## src/rtl/mem_bist_ram_pkg.sv

```systemverilog
`default_nettype none
// ============================================================================
// Module      : mem_bist_pkg
// Description : Shared types and constants for mem_bist_ram: the self-test
//               state encoding, per-March-element attribute masks and the
//               self-test length formula.
// Revision    : 1.0 - initial release
// ============================================================================
package mem_bist_pkg;

  // Self-test sequencer states. M0..M5 are the six March C- elements.
  typedef enum logic [3:0] {
    ST_IDLE = 4'd0,
    ST_M0   = 4'd1,
    ST_M1   = 4'd2,
    ST_M2   = 4'd3,
    ST_M3   = 4'd4,
    ST_M4   = 4'd5,
    ST_M5   = 4'd6,
    ST_DONE = 4'd7
  } state_t;

  // Per-element attributes, bit i describes element Mi.
  // Bits 6 and 7 are zero so the non-element states never enable anything.
  localparam logic [7:0] C_ELEM_DOWN   = 8'b0001_1000; // M3, M4 sweep N-1..0
  localparam logic [7:0] C_ELEM_HAS_RD = 8'b0011_1110; // M1..M5 read first
  localparam logic [7:0] C_ELEM_RD_ONE = 8'b0001_0100; // M2, M4 expect ones
  localparam logic [7:0] C_ELEM_HAS_WR = 8'b0001_1111; // M0..M4 write
  localparam logic [7:0] C_ELEM_WR_ONE = 8'b0000_1010; // M1, M3 write ones

  // Element index of a state: M0 -> 0 ... M5 -> 5. IDLE maps to 7 and
  // DONE to 6, both of which hit all-zero mask bits.
  function automatic logic [2:0] elem_idx(input state_t s);
    logic [3:0] d;
    d = s - 4'd1;
    return d[2:0];
  endfunction

  // Total cycles bist_busy stays high for a 2**adr_size word memory.
  function automatic int unsigned bist_len(input int unsigned adr_size);
    return 10 * (2 ** adr_size) + 1;
  endfunction

endpackage
`default_nettype wire

```

## src/rtl/mem_bist_ram_array.sv

```systemverilog
`default_nettype none
// ============================================================================
// Module      : mem_array
// Description : Single-port storage with synchronous write and two registered
//               read outputs (functional and self-test) sharing one address.
//               A stuck-at-0 fault on bit 0 of one word can be injected on
//               the read path.
// Revision    : 1.0 - initial release
// Ports       : clk, rst_n   - clock, async active-low reset (output regs only)
//               adr          - shared access address
//               we, wdata    - write strobe and data
//               func_re      - load func_q with the addressed word
//               bist_re      - load bist_q with the addressed word
//               inj_en/adr   - force bit 0 of word inj_adr to read as 0
//               func_q       - functional read register
//               bist_q       - self-test read register
// ============================================================================
module mem_array #(
  parameter int ADR_SIZE = 4,
  parameter int DTA_SIZE = 8
) (
  input  logic                clk,
  input  logic                rst_n,
  input  logic [ADR_SIZE-1:0] adr,
  input  logic                we,
  input  logic [DTA_SIZE-1:0] wdata,
  input  logic                func_re,
  input  logic                bist_re,
  input  logic                inj_en,
  input  logic [ADR_SIZE-1:0] inj_adr,
  output logic [DTA_SIZE-1:0] func_q,
  output logic [DTA_SIZE-1:0] bist_q
);

  localparam int DEPTH = 1 << ADR_SIZE;

  logic [DTA_SIZE-1:0] r_mem [0:DEPTH-1];
  logic [DTA_SIZE-1:0] w_rword;

  // Fault mux sits before the output registers so every read path sees it.
  always_comb begin
    w_rword = r_mem[adr];
    if (inj_en && (adr == inj_adr)) begin
      w_rword[0] = 1'b0;
    end
  end

  // Storage is deliberately not reset. A simultaneous read sees the old word
  // because the read registers sample before this write lands.
  always_ff @(posedge clk) begin
    if (we) begin
      r_mem[adr] <= wdata;
    end
  end

  always_ff @(posedge clk or negedge rst_n) begin
    if (!rst_n) begin
      func_q <= '0;
      bist_q <= '0;
    end else begin
      if (func_re) begin
        func_q <= w_rword;
      end
      if (bist_re) begin
        bist_q <= w_rword;
      end
    end
  end

endmodule
`default_nettype wire

```

## src/rtl/mem_bist_ram.sv

```systemverilog
`default_nettype none
// ============================================================================
// Module      : mem_bist_ram
// Description : Parametrised single-port RAM with a March C- self-test engine.
//               Functional access is allowed while the engine is idle or
//               done; a run sweeps every address and reports pass/fail plus
//               the first failing address.
// Revision    : 1.0 - initial release
// Ports       : clk, rst_n            - clock, async active-low reset
//               adress, wr_en, read_en, wr_data - functional access
//               rd_data, rd_valid     - registered read data and its strobe
//               bist_start            - start request (IDLE/DONE only)
//               bist_busy, bist_done  - engine status
//               bist_pass             - result, valid while bist_done
//               bist_fail_adr         - first failing address
//               inj_en, inj_adr       - stuck-at-0 injection on bit 0
// ============================================================================
module mem_bist_ram
  import mem_bist_pkg::*;
#(
  parameter int ADR_SIZE = 4,
  parameter int DTA_SIZE = 8
) (
  input  logic                clk,
  input  logic                rst_n,
  input  logic [ADR_SIZE-1:0] adress,
  input  logic                wr_en,
  input  logic                read_en,
  input  logic [DTA_SIZE-1:0] wr_data,
  output logic [DTA_SIZE-1:0] rd_data,
  output logic                rd_valid,
  input  logic                bist_start,
  output logic                bist_busy,
  output logic                bist_done,
  output logic                bist_pass,
  output logic [ADR_SIZE-1:0] bist_fail_adr,
  input  logic                inj_en,
  input  logic [ADR_SIZE-1:0] inj_adr
);

  localparam logic [ADR_SIZE-1:0] C_ADR_ONE = {{(ADR_SIZE-1){1'b0}}, 1'b1};

  state_t              r_state;
  state_t              w_state_nxt;
  logic [ADR_SIZE-1:0] r_bist_adr;
  logic                r_phase;     // 1: write half of r/w pair, or M5 tail
  logic                r_cmp_vld;   // a self-test read is returning now
  logic                r_cmp_exp;   // expected background of that read
  logic [ADR_SIZE-1:0] r_cmp_adr;
  logic                r_pass;
  logic [ADR_SIZE-1:0] r_fail_adr;
  logic                r_rd_valid;

  logic                w_busy;
  logic                w_start;
  logic [2:0]          w_idx;
  logic [2:0]          w_nxt_idx;
  logic                w_down;
  logic                w_has_rd;
  logic                w_has_wr;
  logic                w_rd_one;
  logic                w_wr_one;
  logic                w_last;
  logic                w_bist_re;
  logic                w_bist_we;
  logic                w_mismatch;

  logic [ADR_SIZE-1:0] w_arr_adr;
  logic                w_arr_we;
  logic [DTA_SIZE-1:0] w_arr_wdata;
  logic                w_func_re;
  logic [DTA_SIZE-1:0] w_func_q;
  logic [DTA_SIZE-1:0] w_bist_q;

  // --------------------------------------------------------------------------
  // State register
  // --------------------------------------------------------------------------
  always_ff @(posedge clk or negedge rst_n) begin
    if (!rst_n) begin
      r_state <= ST_IDLE;
    end else begin
      r_state <= w_state_nxt;
    end
  end

  // --------------------------------------------------------------------------
  // Next-state logic
  // --------------------------------------------------------------------------
  always_comb begin
    w_state_nxt = r_state;
    case (r_state)
      ST_IDLE, ST_DONE: begin
        if (bist_start) begin
          w_state_nxt = ST_M0;
        end
      end
      ST_M0, ST_M1, ST_M2, ST_M3, ST_M4: begin
        // Elements end on the write to their final address.
        if (w_bist_we && w_last) begin
          w_state_nxt = state_t'(r_state + 4'd1);
        end
      end
      ST_M5: begin
        // Phase is set only for the compare of the last M5 read.
        if (r_phase) begin
          w_state_nxt = ST_DONE;
        end
      end
      default: w_state_nxt = ST_IDLE;
    endcase
  end

  // --------------------------------------------------------------------------
  // Output / operation decode
  // --------------------------------------------------------------------------
  always_comb begin
    w_busy  = 1'b0;
    w_start = 1'b0;
    case (r_state)
      ST_IDLE, ST_DONE:                           w_start = bist_start;
      ST_M0, ST_M1, ST_M2, ST_M3, ST_M4, ST_M5: w_busy  = 1'b1;
      default: ;
    endcase
    w_idx     = elem_idx(r_state);
    w_nxt_idx = w_idx + 3'd1;
    w_down    = C_ELEM_DOWN[w_idx];
    w_has_rd  = C_ELEM_HAS_RD[w_idx];
    w_has_wr  = C_ELEM_HAS_WR[w_idx];
    w_rd_one  = C_ELEM_RD_ONE[w_idx];
    w_wr_one  = C_ELEM_WR_ONE[w_idx];
    w_last    = w_down ? (r_bist_adr == '0) : (r_bist_adr == '1);
    w_bist_re = w_busy & w_has_rd & ~r_phase;
    w_bist_we = w_busy & w_has_wr & (~w_has_rd | r_phase);
  end

  assign w_mismatch = r_cmp_vld && (w_bist_q != {DTA_SIZE{r_cmp_exp}});

  // --------------------------------------------------------------------------
  // Address sequencing, compare pipeline and result registers
  // --------------------------------------------------------------------------
  always_ff @(posedge clk or negedge rst_n) begin
    if (!rst_n) begin
      r_bist_adr <= '0;
      r_phase    <= 1'b0;
      r_cmp_vld  <= 1'b0;
      r_cmp_exp  <= 1'b0;
      r_cmp_adr  <= '0;
      r_pass     <= 1'b0;
      r_fail_adr <= '0;
    end else if (w_start) begin
      r_bist_adr <= '0;
      r_phase    <= 1'b0;
      r_cmp_vld  <= 1'b0;
      r_pass     <= 1'b1;
      r_fail_adr <= '0;
    end else if (w_busy) begin
      r_cmp_vld <= w_bist_re;
      r_cmp_exp <= w_rd_one;
      r_cmp_adr <= r_bist_adr;

      if (w_bist_we) begin
        r_phase <= 1'b0;
        if (w_last) begin
          // Jump straight to the first address of the next element.
          r_bist_adr <= C_ELEM_DOWN[w_nxt_idx] ? '1 : '0;
        end else if (w_down) begin
          r_bist_adr <= r_bist_adr - C_ADR_ONE;
        end else begin
          r_bist_adr <= r_bist_adr + C_ADR_ONE;
        end
      end else if (w_bist_re) begin
        if (w_has_wr) begin
          r_phase <= 1'b1;
        end else if (w_last) begin
          r_phase <= 1'b1;           // one extra cycle to compare the last read
        end else begin
          r_bist_adr <= r_bist_adr + C_ADR_ONE;
        end
      end else begin
        r_phase <= 1'b0;
      end

      if (w_mismatch) begin
        r_pass <= 1'b0;
        if (r_pass) begin
          r_fail_adr <= r_cmp_adr;    // only the first mismatch is recorded
        end
      end
    end
  end

  always_ff @(posedge clk or negedge rst_n) begin
    if (!rst_n) begin
      r_rd_valid <= 1'b0;
    end else begin
      r_rd_valid <= w_func_re;
    end
  end

  // --------------------------------------------------------------------------
  // Storage port muxing: the engine owns the array while busy
  // --------------------------------------------------------------------------
  assign w_arr_adr   = w_busy ? r_bist_adr : adress;
  assign w_arr_we    = w_busy ? w_bist_we : wr_en;
  assign w_arr_wdata = w_busy ? {DTA_SIZE{w_wr_one}} : wr_data;
  assign w_func_re   = read_en & ~w_busy;

  mem_array #(
    .ADR_SIZE (ADR_SIZE),
    .DTA_SIZE (DTA_SIZE)
  ) u_array (
    .clk     (clk),
    .rst_n   (rst_n),
    .adr     (w_arr_adr),
    .we      (w_arr_we),
    .wdata   (w_arr_wdata),
    .func_re (w_func_re),
    .bist_re (w_bist_re),
    .inj_en  (inj_en),
    .inj_adr (inj_adr),
    .func_q  (w_func_q),
    .bist_q  (w_bist_q)
  );

  assign rd_data       = w_func_q;
  assign rd_valid      = r_rd_valid;
  assign bist_busy     = w_busy;
  assign bist_done     = (r_state == ST_DONE);
  assign bist_pass     = r_pass & (r_state == ST_DONE);
  assign bist_fail_adr = r_fail_adr;

endmodule
`default_nettype wire

```

## config.mk

```make
export PLATFORM = asap7
export DESIGN_NAME = mem_bist_ram
export DESIGN_NICKNAME = d
export VERILOG_FILES = /design/src/rtl/mem_bist_ram_pkg.sv /design/src/rtl/mem_bist_ram_array.sv /design/src/rtl/mem_bist_ram.sv
export SDC_FILE = /design/constraint.sdc
export NUM_CORES = 1
export LEC_CHECK = 0
export BUFFER_PORTS_ARGS = -buffer_cell BUFx3_ASAP7_75t_R
export CORE_ASPECT_RATIO = 0.8
export CORE_UTILIZATION = 55
export CORNER = WC
export DETAILED_ROUTE_END_ITERATION = 10
export HOLD_SLACK_MARGIN = 10.0
export PLACE_DENSITY = 0.77
export SETUP_SLACK_MARGIN = 30.0
export SLEW_MARGIN = 20
export SYNTH_ARGS = -nofsm -noshare
export SYNTH_HDL_FRONTEND = slang
export SYNTH_SLANG_ARGS = --single-unit
export TNS_END_PERCENT = 5
```

## constraint.sdc

```tcl
# times in ps, capacitances in fF
create_clock -name clk -period 550 [get_ports clk]
set_clock_uncertainty 10 [all_clocks]
set_input_delay 0 -clock clk [delete_from_list [all_inputs] [get_ports clk]]
set_output_delay 0 -clock clk [all_outputs]
set_load 1 [all_outputs]
```

=== Word level (Yosys, flattened, before mapping) ===
Memories as Yosys holds them, arrays and structs flattened. A register that Yosys moved wholly into a read port is not among the register bits.
Index checks and enable logic that the tools add are counted.

* $lt $le $gt $ge: 2
* Mux-type cells: 42
* Bitwise operators: 11
* Shift-type cells: 0
* Add/sub/neg operators: 5
* Multiply operators: 0
* Equal/unequal tests: 16
* Reduce and logical (&&, ||, !) cells: 19
* Divide/modulo/power cells: 0

{| class="wikitable"
|+ Operator list
! cell !! count
|-
| 4-bit 2-to-1 mux || 17
|-
| 1-bit 2-to-1 mux || 23
|-
| 4-bit by 3-bit == test with 1-bit output, second input constant || 4
|-
| 4-bit one-hot mux with 3 select lines || 1
|-
| 4-bit by 1-bit adder with 4-bit output, second input constant || 2
|-
| 4-bit by 2-bit == test with 1-bit output, second input constant || 2
|-
| 4-bit logical NOT || 2
|-
| 3-bit by 4-bit less-than comparator with 1-bit output, second input constant || 2
|-
| 8-bit 2-to-1 mux || 1
|-
| 8-bit != test || 1
|-
| 1-bit AND || 6
|-
| 2-bit != test, second input constant || 3
|-
| 3-bit by 2-bit != test with 1-bit output, second input constant || 2
|-
| 2-bit AND reduction || 3
|-
| 3-bit AND reduction || 2
|-
| 2-bit nonzero test || 3
|-
| 6-bit OR reduction || 1
|-
| 5-bit by 4-bit != test with 1-bit output, second input constant || 1
|-
| 5-bit OR reduction || 1
|-
| 4-bit by 1-bit == test with 1-bit output, second input constant || 1
|-
| 4-bit == test || 1
|-
| 4-bit == test, second input constant || 1
|-
| 1-bit inverter || 4
|-
| 4-bit AND reduction || 1
|-
| other kinds (8) || 10
|}

* Bits of input ports: 22
* Bits in read-only memories: 48
* Memories: 7
* Bits in writable memories: 128
* Latch bits: 0
* Flip-flop bits (word level): 36

{| class="wikitable"
|+ Memory list
! memory !! words !! width !! rd ports !! clocked after memory_dff !! write ports !! line !! text
|-
| u_array.r_mem || 16 || 8 || 1 || 0 || 1 || mem_bist_ram_array.sv:37 || <nowiki>logic [DTA_SIZE-1:0] r_mem [0:DEPTH-1];</nowiki>
|-
| (name not given) || 8 || 1 || 1 || 0 || 0 || mem_bist_ram.sv:165 || <nowiki>r_bist_adr <= C_ELEM_DOWN[w_nxt_idx] ? '1 : '0;</nowiki>
|-
| (name not given) || 8 || 1 || 1 || 0 || 0 || mem_bist_ram.sv:130 || <nowiki>w_wr_one = C_ELEM_WR_ONE[w_idx];</nowiki>
|-
| (name not given) || 8 || 1 || 1 || 1 || 0 || mem_bist_ram.sv:129 || <nowiki>w_rd_one = C_ELEM_RD_ONE[w_idx];</nowiki>
|-
| (name not given) || 8 || 1 || 1 || 0 || 0 || mem_bist_ram.sv:128 || <nowiki>w_has_wr = C_ELEM_HAS_WR[w_idx];</nowiki>
|-
| (name not given) || 8 || 1 || 1 || 0 || 0 || mem_bist_ram.sv:127 || <nowiki>w_has_rd = C_ELEM_HAS_RD[w_idx];</nowiki>
|-
| +1 memories || - || - || - || - || - || - ||
|}

=== Logic depth before layout (Yosys ltp) ===
Gate-level depths: netlist (run 1).

* Depth after elaboration: 10
* Depth in mapped cells: 12
* Mapped depth without buffers: 8

=== Cells and area by module ===
From an unflattened synthesis (run 1), not the netlist that was laid out.

* Cells, all modules: 960
* Area total of the unflattened synthesis: 123.099 um2

{| class="wikitable"
|+ Modules (own cells, without submodules)
! module !! sequential area each (um2) !! cells each !! area each (um2) !! instances
|-
| mem_array || 43.390 || 783 || 101.025 || 1
|-
| mem_bist_ram || 7.582 || 177 || 22.074 || 1
|}

=== Worst setup path after synthesis (run 1) ===
OpenSTA, ideal clock, no wires.

* Path type: register -> register
* Start: reg r_state[0]
* End: mem u_array.r_mem[12][6]
* Cell stages (with the launch flop): 12
* Slack: -36.1 ps
* Arrival time: 547.7 ps
* Setup time: 28.5 ps
* Data required time: 511.5 ps
* Cells stage by stage: DFFASRHQNx1 -> BUFx12f -> OR3x2 -> OA22x2 -> AND3x1 -> BUFx3 -> OR3x1 -> OR2x2 -> BUFx3 -> BUFx6f -> NAND2x1 -> OA21x2

* Cells in the longest elaborated chain, start to end: 9
* Elaborated cells on any way between the ends: 24

{| class="wikitable"
|+ RTL lines
! element !! line !! text
|-
| start, declared || mem_bist_ram.sv:43 || <nowiki>state_t r_state;</nowiki>
|-
| start signal, assigned || mem_bist_ram.sv:82 || <nowiki>r_state <= w_state_nxt;</nowiki>
|-
| 3-bit by 1-bit subtractor with 3-bit output || mem_bist_ram_pkg.sv:35 || <nowiki>d = s - 4'd1;</nowiki>
|-
| memory read 8 x 1 bit || - ||
|-
| 1-bit 2-to-1 mux (not written as such) || mem_bist_ram.sv:127 ||
|-
| 1-bit inverter || mem_bist_ram.sv:133 || <nowiki>w_bist_we = w_busy & w_has_wr & (~w_has_rd | r_phase);</nowiki>
|-
| 1-bit OR || mem_bist_ram.sv:133 ||
|-
| 1-bit AND || mem_bist_ram.sv:133 ||
|-
| 1-bit 2-to-1 mux || mem_bist_ram.sv:204 || <nowiki>assign w_arr_we = w_busy ? w_bist_we : wr_en;</nowiki>
|-
| 1-bit 2-to-1 mux || mem_bist_ram_array.sv:51 || <nowiki>if (we) begin</nowiki>
|-
| 1-bit 2-to-1 mux (not written as such) || mem_bist_ram_array.sv:52 || <nowiki>r_mem[adr] <= wdata;</nowiki>
|-
| end, declared || mem_bist_ram_array.sv:37 ||
|}

Parallel ways exist; a longest one is shown, timed or not. The select of a mux whose other input is x is not followed.

=== Final worst setup path (run 1) ===
* Start: reg r_state[2]
* End: reg u_array.func_q[2]

* Cells in the longest elaborated chain, start to end: 5
* Elaborated cells on any way between the ends: 12

{| class="wikitable"
|+ RTL lines
! element !! line !! text
|-
| 4-bit by 1-bit == test with 1-bit output, or another cell as far along || mem_bist_ram.sv:119 || <nowiki>case (r_state)</nowiki>
|-
| 6-bit OR reduction * || mem_bist_ram.sv:119 ||
|-
| 1-bit 2-to-1 mux * || mem_bist_ram.sv:119 ||
|-
| 4-bit 2-to-1 mux / 1-bit inverter (equally long branches) || mem_bist_ram.sv:203, mem_bist_ram.sv:206 ||
|-
| memory read 16 x 8 bit / 1-bit AND (equally long branches) || - ||
|-
| end signal, assigned || mem_bist_ram_array.sv:62 || <nowiki>func_q <= w_rword;</nowiki>
|-
| end, declared || mem_bist_ram_array.sv:31 || <nowiki>output logic [DTA_SIZE-1:0] func_q,</nowiki>
|}

Every way passes the cells marked *; elsewhere a longest branch is shown, timed or not.
A chain may end at the register's enable or synchronous reset.

==> results.py, run 1 <==
metrics = {
    "status": {
        "outcome": "complete, but fails checks",
        "violations": "negative setup slack",
    },
    "synthesis": {
        "synth_flop_cell": "DFFHQNx1",
        "yosys_warnings": 1,
        "yosys-top-cells-area": "DFFHQNx1, OA21x2, DFFASRHQNx1",
        "synth.distinct_cells": 39,
        "synth_seq_area_share": 0.415,
        "avgSynthCellArea_sq_um": 0.135,
        "syn_area_sq_um": 123,
        "ys_ff_latch": 164,
        "syn_inst": 909,
        "async_flop_share": 0.220,
        "synth_top_cell_area_share": 0.304,
        "yosys.area.top_type": "DFFHQNx1",
    },
    "pwr": {
        "power.density_nw_per_um2": 3890,
        "p_seq_frac": 0.471,
        "power_leakage_nw": 2290,
        "sw_frac_of_total": 0.206,
        "p_clk_frac": 0.507,
        "power.switching_mw": 0.114,
        "ir_drop_mv": 3.95,
        "pwr-share-comb": 0.022,
        "intPower_mw": 0.435,
    },
    "clock_network": {
        "htreeDepth": 4,
        "clk_pin_slew_ps": 26,
        "clock_latency_ps": 135,
        "cts_sinks": 164,
        "cts_tree": "built",
        "numCtsBuffers": 17,
        "clk_root_buffer_cell": "BUFx4",
        "max-clock-path-buffers": 2,
    },
    "global_routing": {
        "groute.usage.overall": 0.116,
        "grt_pass1_wl_um": 4120,
        "grt_pass1_vias": 7638,
        "grt_max_degree": 37,
        "overflow": 0,
    },
    "routing": {
        "antenna_left": 0,
        "detail_route.wl_per_cell_um": 2.35,
        "drt_first_iter_violations": 307,
        "via_count": 9007,
        "m4_length_um": 376,
        "drc": 0,
        "routed.top_layer": "M5",
        "vias_per_cell": 7.84,
        "drt-m2-wl_um": 1080,
        "drt_first_pass_iters": 4,
        "drt_wl_total_um": 2700,
        "wl_m3_um": 1210,
    },
    "cells_and_area": {
        "final_common_cell": "OA21x2",
        "diodes": 0,
        "area_delta_synth_final_pct": 15.3,
        "nNetsFinal": 1060,
        "layout-drive-gt1-share": 0.483,
        "mostFrequentLayoutCells": "OA21x2, DFFHQNx1, NAND2x1",
        "stdcell_area_sq_um": 142,
    },
    "worst_setup_path": {
        "critPathLaunchType": "register",
        "r2r_slack_ps": -20,
        "crit_type": "reg2reg",
        "path_max_fanout": 7,
        "rr_worst_depth": 8,
        "cp_data_arrival_time_ps": 656,
        "r2r-end": "u_array.func_q[2]",
        "endpoint_kind": "register",
        "required_ps": 636,
        "regToRegStartpoint": "r_state[2]",
    },
    "worst_hold_path": {
        "hold_class": "in2reg",
        "worstHoldEndpoint": "u_array.func_q[0]",
        "holdCritStartpoint": "inj_en",
        "whs_path_depth": 6,
    },
    "placement": {
        "hpwl_um": 1840,
        "io_buffers": 37,
        "place_congestion": 0.613,
        "postPlaceCellArea_sq_um": 129,
    },
    "sta": {
        "hold_viol": 0,
        "holdWs_ps": 14.9,
        "fmax_mhz": 1750,
        "min_period_over_period": 1.04,
        "rsz0062_at_grt": "true",
        "period_minus_slack_ps": 570,
        "slew_headroom": 0.446,
        "setup_slack_ps": -20.5,
        "drv_slew": 0,
        "tightest_slew_ps": 177,
        "setup_viol": 34,
    },
    "die": {
        "initial_core_util": 0.558,
        "rows": 49,
        "coreArea_sq_um": 220,
        "pin_count": 38,
        "die_area_sq_um": 288,
        "die_y_um": 15.4,
        "chipWidth_um": 18.7,
    },
    "flow_run": {
        "drv_cap": 0,
    },
}
## registers in the layout (all words and copies together), names as in the netlist
register	count
u_array.r_mem	128
u_array.bist_q	8
u_array.func_q	8
bist_fail_adr	4
r_bist_adr	4
r_cmp_adr	4
r_state	3
r_cmp_exp	1
r_cmp_vld	1
r_pass	1
r_phase	1
rd_valid	1
## layer usage
metal / global-route usage / vias up
M7: 0 / -
M4: 0.0356 / 55
M3: 0.205 / 734
M5: 0.0182 / 0
M2: 0.310 / 4868
M1: - / 3350
M6: 0 / 0
## power groups by stage
stage	Sequential [mW]	Clock, mW	Combinational (mW)
global placement	0.268	0	0.00825
floorplan	0.268	0	0.00387
finish	0.260	0.279	0.0122
CTS	0.260	0.279	0.0118
detailed placement	0.268	0	0.00829
global route	0.259	0.288	0.0128
## timing repair
item / CTS / global route
hold buffers: 41 / 1
setup buffers: 3 / 8
setup endpoints to repair: 151 / 153
resized for setup: 49 / 27
cloned: 2 / 1
hold endpoints to repair: 184 / 36
pin swaps: 22 / 19
## metrics by stage
stage	total power, mW	setup TNS [ps]	setup WS (ps)	util	instances
floorplan	0.272	-1388	-23.2	-	944
global placement	0.277	-219	-17.1	0.584	1061
detailed placement	0.277	-523	-23.4	0.584	1061
CTS	0.550	-42.8	-8.42	0.635	1139
global route	0.561	-921	-27.4	0.644	1149
finish	0.551	-338	-20.5	0.644	1149
## logic make-up after synthesis
group	after synthesis	synth area share
other	1	0.000356
and+or+nand+nor	335	0.244
buffers and inverters	123	0.0790
xor gates and xnor gates	7	0.00914
AOI/OAI and AO/OA	279	0.253
DFF	164	0.415
## how the worst max path moves through the flow
| stage | start | endpoint | slack (ps) |
|---|---|---|---|
| final | r_state[2] | u_array.func_q[2] | -20 |
| after global routing | r_state[1] | u_array.bist_q[2] | -27 |
| after CTS | r_state[1] | u_array.bist_q[0] | -8 |
| after detailed placement | r_state[0] | u_array.func_q[2] | -23 |
| after global placement | r_state[0] | u_array.func_q[2] | -17 |
| after floorplan | r_state[0] | u_array.func_q[6] | -23 |
## critical path, cell delays in order (launching register included)
cell         delay [ps]
DFFASRHQNx1         107
BUFx3                49
BUFx3                40
AND4x1               36
OR3x2                68
OR3x2                81
OA33x2               78
AND4x2               39
AOI21x1              20
## synthesized netlist by cell type (2+ instances only)
cell / count
OR2x2: 22
DFFHQNx1: 128
AO22x1: 3
OA21x2: 139
OR3x1: 19
BUFx2: 43
XNOR2x2: 6
AOI21x1: 21
AO32x1: 7
OA22x2: 4
AND4x1: 5
BUFx4f: 10
AO221x1: 32
OR4x1: 3
AO21x1: 41
OA33x2: 14
BUFx6f: 11
AND2x2: 81
NAND3x1: 3
OA211x2: 5
DFFASRHQNx1: 36
NOR2x1: 9
INVx1: 35
OR3x2: 2
AND3x1: 35
AND4x2: 7
NAND2x1: 147
OAI21x1: 5
OAI22x1: 6
BUFx3: 21
## cell type report
cell class | count | area, sq um
Fill cell | 1057 | 78.4
Clock buffer | 25 | 5.48
Multi-Input combinational cell | 622 | 64.7
Clock inverter | 7 | 0.612
Tie cell | 36 | 1.57
Tap cell | 98 | 2.86
Timing Repair Buffer | 160 | 13.7
Inverter | 37 | 1.75
Sequential cell | 164 | 51.0
No activity file was read; power rests on OpenSTA's default activity.
==> inputs of run 2 (changes only) <==
- ABC_AREA: default -> 1
- GPL_ROUTABILITY_DRIVEN: default -> 0
==> run 2 against run 1 <==
The flow now finishes without violations. Utilization up 2.9 points. Setup slack better by 25 ps. Cell area up 10%. Global-route usage down 0.16 points. Register-to-register slack better by 25 ps. First-iteration DRC count down 20%. Routed wire length up 3.0%. Synthesized area up 6.0%. Critical endpoint is now u_array.r_mem[6][2].
==> results.py, run 2 <==
metrics = {
    "status": {
        "outcome": "finished clean",
    },
    "placement": {
        "hpwl_um": 1840,
        "post-place-ws_ps": -10.1,
        "io_buffers": 37,
    },
    "die": {
        "chipWidth_um": 19.2,
        "die_y_um": 15.8,
        "die_area_sq_um": 303,
        "coreArea_sq_um": 232,
        "rows": 50,
        "pin_count": 38,
        "initial_core_util": 0.562,
    },
    "routing": {
        "wl_m3_um": 1330,
        "drt_wl_total_um": 2780,
        "drt_first_iter_violations": 245,
        "detail_route.wl_per_cell_um": 2.08,
        "via_count": 9393,
        "drt_first_pass_iters": 4,
        "antenna_left": 0,
        "drt-m2-wl_um": 1100,
        "m4_length_um": 318,
        "drc": 0,
        "vias_per_cell": 7.01,
    },
    "sta": {
        "slew_headroom": 0.537,
        "period_minus_slack_ps": 545,
        "rsz0062_at_grt": "true",
        "setup_viol": 0,
        "drv_slew": 0,
        "fmax_mhz": 1830,
        "tightest_slew_ps": 148,
        "min_period_over_period": 0.991,
        "setup_slack_ps": 4.94,
        "hold_viol": 0,
        "fin_tns_setup_ps": 0,
    },
    "global_routing": {
        "groute.usage.overall": 0.114,
        "grt_pass1_wl_um": 4340,
        "grt_pass1_vias": 8399,
        "overflow": 0,
        "grt_max_degree": 37,
    },
    "synthesis": {
        "synth_top_cell_area_share": 0.286,
        "yosys_warnings": 1,
        "syn_inst": 1044,
        "async_flop_share": 0.220,
        "synth_seq_area_share": 0.391,
        "ys_ff_latch": 164,
        "yosys-top-cells-area": "DFFHQNx1, AO21x1, NOR2x1",
        "synth_flop_cell": "DFFHQNx1",
        "synth.distinct_cells": 34,
        "avgSynthCellArea_sq_um": 0.125,
        "yosys.area.top_type": "DFFHQNx1",
        "syn_area_sq_um": 130,
        "synth_common_cells": "AO21x1, NOR2x1, DFFHQNx1, INVx1, NAND2x1",
        "yosysMostFrequentCell": "AO21x1",
    },
    "cells_and_area": {
        "diodes": 0,
        "nNetsFinal": 1248,
        "layout-drive-gt1-share": 0.234,
        "reg_top3": "u_array.r_mem x128, u_array.bist_q x8, u_array.func_q x8",
        "largest_register": "u_array.r_mem",
        "area_delta_synth_final_pct": 19.8,
        "final_common_cell": "AO21x1",
        "mostFrequentLayoutCells": "AO21x1, NOR2x1, DFFHQNx1",
        "largest_reg_flops": 128,
        "fillers": 1089,
    },
    "worst_setup_path": {
        "path_max_fanout": 8,
        "cp_data_arrival_time_ps": 640,
        "setup.worst_path.start": "r_state[1]",
        "critPathLaunchType": "register",
        "required_ps": 645,
        "endpoint_kind": "register",
        "crit_type": "reg2reg",
        "regToRegStartpoint": "r_state[1]",
    },
    "clock_network": {
        "clk_root_buffer_cell": "BUFx4",
        "numCtsBuffers": 17,
        "max-clock-path-buffers": 2,
        "clk_pin_slew_ps": 27,
        "clock_latency_ps": 128,
        "cts_tree": "built",
        "cts_sinks": 164,
        "htreeDepth": 4,
    },
    "worst_hold_path": {
        "holdCritStartpoint": "inj_adr[3]",
        "hold_class": "in2reg",
    },
    "flow_run": {
        "drv_cap": 0,
    },
}
-- run 2: changes by cell type in the layout (fill, tap and decap cells not counted), sizes merged, moves of 31 or more --
cell | previous run | this run
NOR2 | 9 | 201
AO21 | 42 | 208
OA21 | 139 | 5
INV | 44 | 134
AND2 | 81 | 11
AOI21 | 22 | 89
NAND2 | 147 | 99
OAI21 | 5 | 50
AO221 | 32 | 0
AND3 | 35 | 4
-- run 2: metal layers --
layer  vias up  share of wire  track usage
M5           0          0.014       0.0210
M2        5116           0.39        0.288
M4          37           0.11       0.0284
M7           -              0            0
M3         568           0.48        0.219
M6           0              0            0
M1        3672              -            -
-- run 2: final timing paths --
check	slack [ps]	endpoint	cells after the start
hold reg to reg	76	r_cmp_adr[3]	1
min in group asynchronous	35	r_state[2]	9
max in group asynchronous	361	u_array.bist_q[3]	11
setup reg to reg	5	u_array.r_mem[6][2]	12
hold / removal	15	u_array.bist_q[0]	9
setup / recovery	5	u_array.r_mem[6][2]	12
-- run 2: kinds of logic after synthesis --
group / count (synthesis) / share of synthesized area
compound gates: 356 / 0.272
xor+xnor: 3 / 0.00369
buf+inv: 186 / 0.0828
flops: 164 / 0.391
other cells: 1 / 0.000336
simple gates: 334 / 0.250
-- run 2: worst max-delay path, cell delays in order (launching register included) --
cell         delay, ps
DFFASRHQNx1         90
BUFx6f              41
NOR2x2              24
NAND2x2             27
NAND2x2             30
BUFx4f              44
AO21x1              38
BUFx6f              36
NAND3x2             54
NOR2x2              37
BUFx6f              41
NOR2x1              17
AO21x1              25
-- run 2: per-stage QoR --
stage	instances	area (sq um)	utilization	hold slack, ps
after floorplan	1079	133	-	-38.2
after global placement	1214	140	0.602	21.9
after detailed placement	1214	140	0.602	21.7
after CTS	1329	154	0.665	11.4
after global routing	1339	156	0.673	14.9
final	1339	156	0.673	14.5
-- run 2: cell type report --
cell class	instances	area (sq um)	share of cell area
repair buffers	184	18.0	0.115
well taps	100	2.92	0.0187
flip-flops and latches	164	51.0	0.327
multi-input cells	696	70.0	0.448
inverters	127	5.83	0.0374
tie cells	36	1.57	0.0101
clock inverters	8	1.01	0.00645
clock buffers	24	5.83	0.0374
-- run 2: repair_timing --
action | CTS | global route
endpoints found under the setup margin | 144 | 149
setup buffers | 23 | 5
pin swaps | 26 | 18
hold buffers | 54 | 3
cloned | 6 | 0
hold endpoints to repair | 188 | 4
resized for setup | 21 | 17
Power of run 2 is not shown: default switching activity piles up to over one toggle a cycle in this logic, so the estimate is an artifact.
==> inputs of run 3 (changes only) <==
- CAP_MARGIN: default -> 40
- PLACE_DENSITY: 0.77 -> 0.74
- SYNTH_HIERARCHICAL: default -> 1
- SYNTH_MINIMUM_KEEP_SIZE: default -> 0
- clock period: 550 -> 610 ps (I/O delays scaled with it)
==> run 3 against run 2 <==
Cell count decreased by 3.5%. Setup slack improved by 26 ps. Non-clock buffer count decreased by 14. Sequential share of layout area increased by 1.3 points.
==> results.py, run 3 <==
metrics = {
    "sta": {
        "fin_tns_setup_ps": 0,
        "hold_viol": 0,
        "holdWs_ps": 9.72,
        "rsz0062_at_grt": "true",
        "fmax_mhz": 1730,
        "drv_slew": 0,
        "setup_slack_ps": 31.1,
        "setup_viol": 0,
        "period_minus_slack_ps": 579,
        "tightest_slew_ps": 175,
        "slew_headroom": 0.454,
        "min_period_over_period": 0.949,
    },
    "cells_and_area": {
        "mostFrequentLayoutCells": "NAND2x1, INVx1, DFFHQNx1",
        "nNetsFinal": 1199,
        "reg_top3": "u_array/r_mem x128, u_array/bist_q x8, u_array/func_q x8",
        "stdcell_area_sq_um": 150,
        "largest_register": "u_array/r_mem",
        "diodes": 0,
        "layout-drive-gt1-share": 0.282,
        "area_delta_synth_final_pct": 13.5,
        "largest_reg_flops": 128,
        "final_common_cell": "NAND2x1",
    },
    "routing": {
        "drt_wl_total_um": 2640,
        "drt_first_iter_violations": 132,
        "antenna_left": 0,
        "wl_m3_um": 1130,
        "detail_route.wl_per_cell_um": 2.04,
        "drc": 0,
        "vias_per_cell": 6.96,
        "via_count": 8987,
        "drt_first_pass_iters": 3,
        "m4_length_um": 307,
        "drt-m2-wl_um": 1160,
    },
    "synthesis": {
        "yosys_warnings": 33,
        "syn_area_sq_um": 132,
        "async_flop_share": 0.220,
        "synth_seq_area_share": 0.385,
        "synth_common_cells": "NAND2x1, INVx1, DFFHQNx1, NOR2x1, AO21x1",
        "yosysMostFrequentCell": "NAND2x1",
        "ys_ff_latch": 164,
        "synth_top_cell_area_share": 0.282,
        "avgSynthCellArea_sq_um": 0.129,
        "synth.distinct_cells": 30,
        "syn_inst": 1024,
        "yosys-top-cells-area": "DFFHQNx1, NAND2x1, DFFASRHQNx1",
        "synth_flop_cell": "DFFHQNx1",
        "yosys.area.top_type": "DFFHQNx1",
    },
    "die": {
        "chipWidth_um": 19.3,
        "die_area_sq_um": 307,
        "coreArea_sq_um": 238,
        "rows": 51,
        "die_y_um": 15.9,
        "pin_count": 38,
        "initial_core_util": 0.556,
    },
    "pwr": {
        "intPower_mw": 1.00,
        "sw_frac_of_total": 0.434,
        "ir_drop_mv": 4.83,
        "pwr-share-comb": 0.581,
        "p_clk_frac": 0.136,
        "p_seq_frac": 0.283,
        "power.density_nw_per_um2": 11800,
        "power_leakage_nw": 1740,
        "power.switching_mw": 0.772,
    },
    "placement": {
        "post-place-ws_ps": -0.920,
        "io_buffers": 37,
        "postPlaceCellArea_sq_um": 138,
        "hpwl_um": 1890,
    },
    "worst_setup_path": {
        "endpoint_kind": "register",
        "cp_cell_sequence": "INVx2 > AO21x2 > NAND2x2 > AND2x4 > AO21x2 > INVx3 > NAND2x2 > BUFx6f > OAI22x1 > OAI21x1 > NAND2x1 > NOR2x1 > AOI21x1",
        "worst-path-stages": 13,
        "critPathLaunchType": "register",
        "crit_type": "reg2reg",
        "cpMaxStageDelayCell": "DFFASRHQNx1",
        "max_stage_delay_ps": 116,
        "required_ps": 691,
        "r2r-end": "u_array/bist_q[2]",
        "critPathTopFamily": "compound AO/OA/AOI/OAI gates",
        "r2r_slack_ps": 31,
        "path_max_fanout": 8,
        "rr_worst_depth": 13,
        "path_buf_inv": 3,
        "regToRegStartpoint": "r_state[1]",
        "cp_data_arrival_time_ps": 660,
    },
    "global_routing": {
        "groute.usage.overall": 0.106,
        "grt_pass1_vias": 7728,
        "grt_pass1_wl_um": 4010,
        "overflow": 0,
        "grt_max_degree": 37,
    },
    "clock_network": {
        "clk_pin_slew_ps": 26,
        "cts_sinks": 164,
        "cts_tree": "built",
        "numCtsBuffers": 17,
        "max-clock-path-buffers": 2,
        "clock_latency_ps": 126,
        "htreeDepth": 4,
        "clk_root_buffer_cell": "BUFx4",
    },
    "worst_hold_path": {
        "hold_class": "in2reg",
        "whs_path_depth": 5,
        "worstHoldEndpoint": "u_array/r_mem[2][2]",
        "holdCritStartpoint": "wr_data[2]",
    },
    "flow_run": {
        "drv_cap": 0,
    },
    "status": {
        "outcome": "finished clean",
    },
}
-- run 3: cell count changes in the layout (fill, tap and decap cells not counted), moves of 20 or more --
cell,before,now
OA21x2,5,57
AOI21x1,89,66
AO21x2,0,20
AO21x1,208,72
NOR2x1,175,110
NAND2x1,86,158
OAI22x1,0,30
-- run 3: how the worst max path moves through the flow --
stage	startpoint	end
detailed placement	r_state[1]	u_array/bist_q[7]
floorplan	r_state[1]	u_array/r_mem[2][5]
CTS	r_state[1]	u_array/r_mem[14][3]
global route	r_state[1]	u_array/bist_q[5]
global placement	r_state[1]	u_array/func_q[7]
finish	r_state[1]	u_array/bist_q[2]
-- run 3: power by group through the flow --
stage | clock, mW | combinational [mW] | sequential (mW)
detailed placement | 0 | 0.967 | 0.513
floorplan | 0 | 0.852 | 0.507
CTS | 0.243 | 1.01 | 0.505
global placement | 0 | 0.960 | 0.512
global route | 0.250 | 1.08 | 0.509
finish | 0.241 | 1.03 | 0.504
-- run 3: cell families (layout without fill, tap and decap cells) --
group | count (synthesis) | in the layout | share of synthesized area
xor+xnor | 7 | 7 | 0.00849
buf+inv | 214 | 346 | 0.119
simple gates | 336 | 336 | 0.239
compound gates | 301 | 301 | 0.247
flops | 164 | 164 | 0.385
other cells | 2 | 36 | 0.000661
-- run 3: routing by layer --
layer / part of all wire / global-route usage
M5: 0.014 / 0.0206
M3: 0.43 / 0.179
M7: 0 / 0
M2: 0.44 / 0.291
M6: 0 / 0
M4: 0.12 / 0.0335
-- run 3: cell type report --
| type | instances | area (sq um) |
|---|---|---|
| clock buffers | 24 | 5.12 |
| clock inverters | 8 | 0.685 |
| fillers | 1238 | 87.8 |
| inverters | 144 | 6.71 |
| multi-input cells | 644 | 66.1 |
| flip-flops and latches | 164 | 51.0 |
| well taps | 102 | 2.97 |
| tie cells | 36 | 1.57 |
| repair buffers | 170 | 16.1 |
-- run 3: worst register-to-register path: stages (launching register included) --
cell	delay, ps
DFFASRHQNx1	116
INVx2	22
AO21x2	43
NAND2x2	22
AND2x4	32
AO21x2	52
INVx3	28
NAND2x2	31
BUFx6f	45
OAI22x1	42
OAI21x1	25
NAND2x1	22
NOR2x1	31
AOI21x1	24
-- run 3: timing repair --
| action | CTS | global route |
|---|---|---|
| pin swaps | 7 | 10 |
| gates cloned | 1 | 3 |
| setup buffers | 10 | 6 |
| endpoints found under the setup margin | 140 | 144 |
| endpoints found under the hold margin | 123 | 3 |
| hold buffers | 42 | 1 |
-- run 3: metrics by stage --
stage / util / total power [mW] / std cells
floorplan: - / 1.36 / 1058
global placement: 0.580 / 1.47 / 1195
detailed placement: 0.580 / 1.48 / 1195
CTS: 0.625 / 1.75 / 1280
global route: 0.631 / 1.84 / 1292
finish: 0.631 / 1.78 / 1292
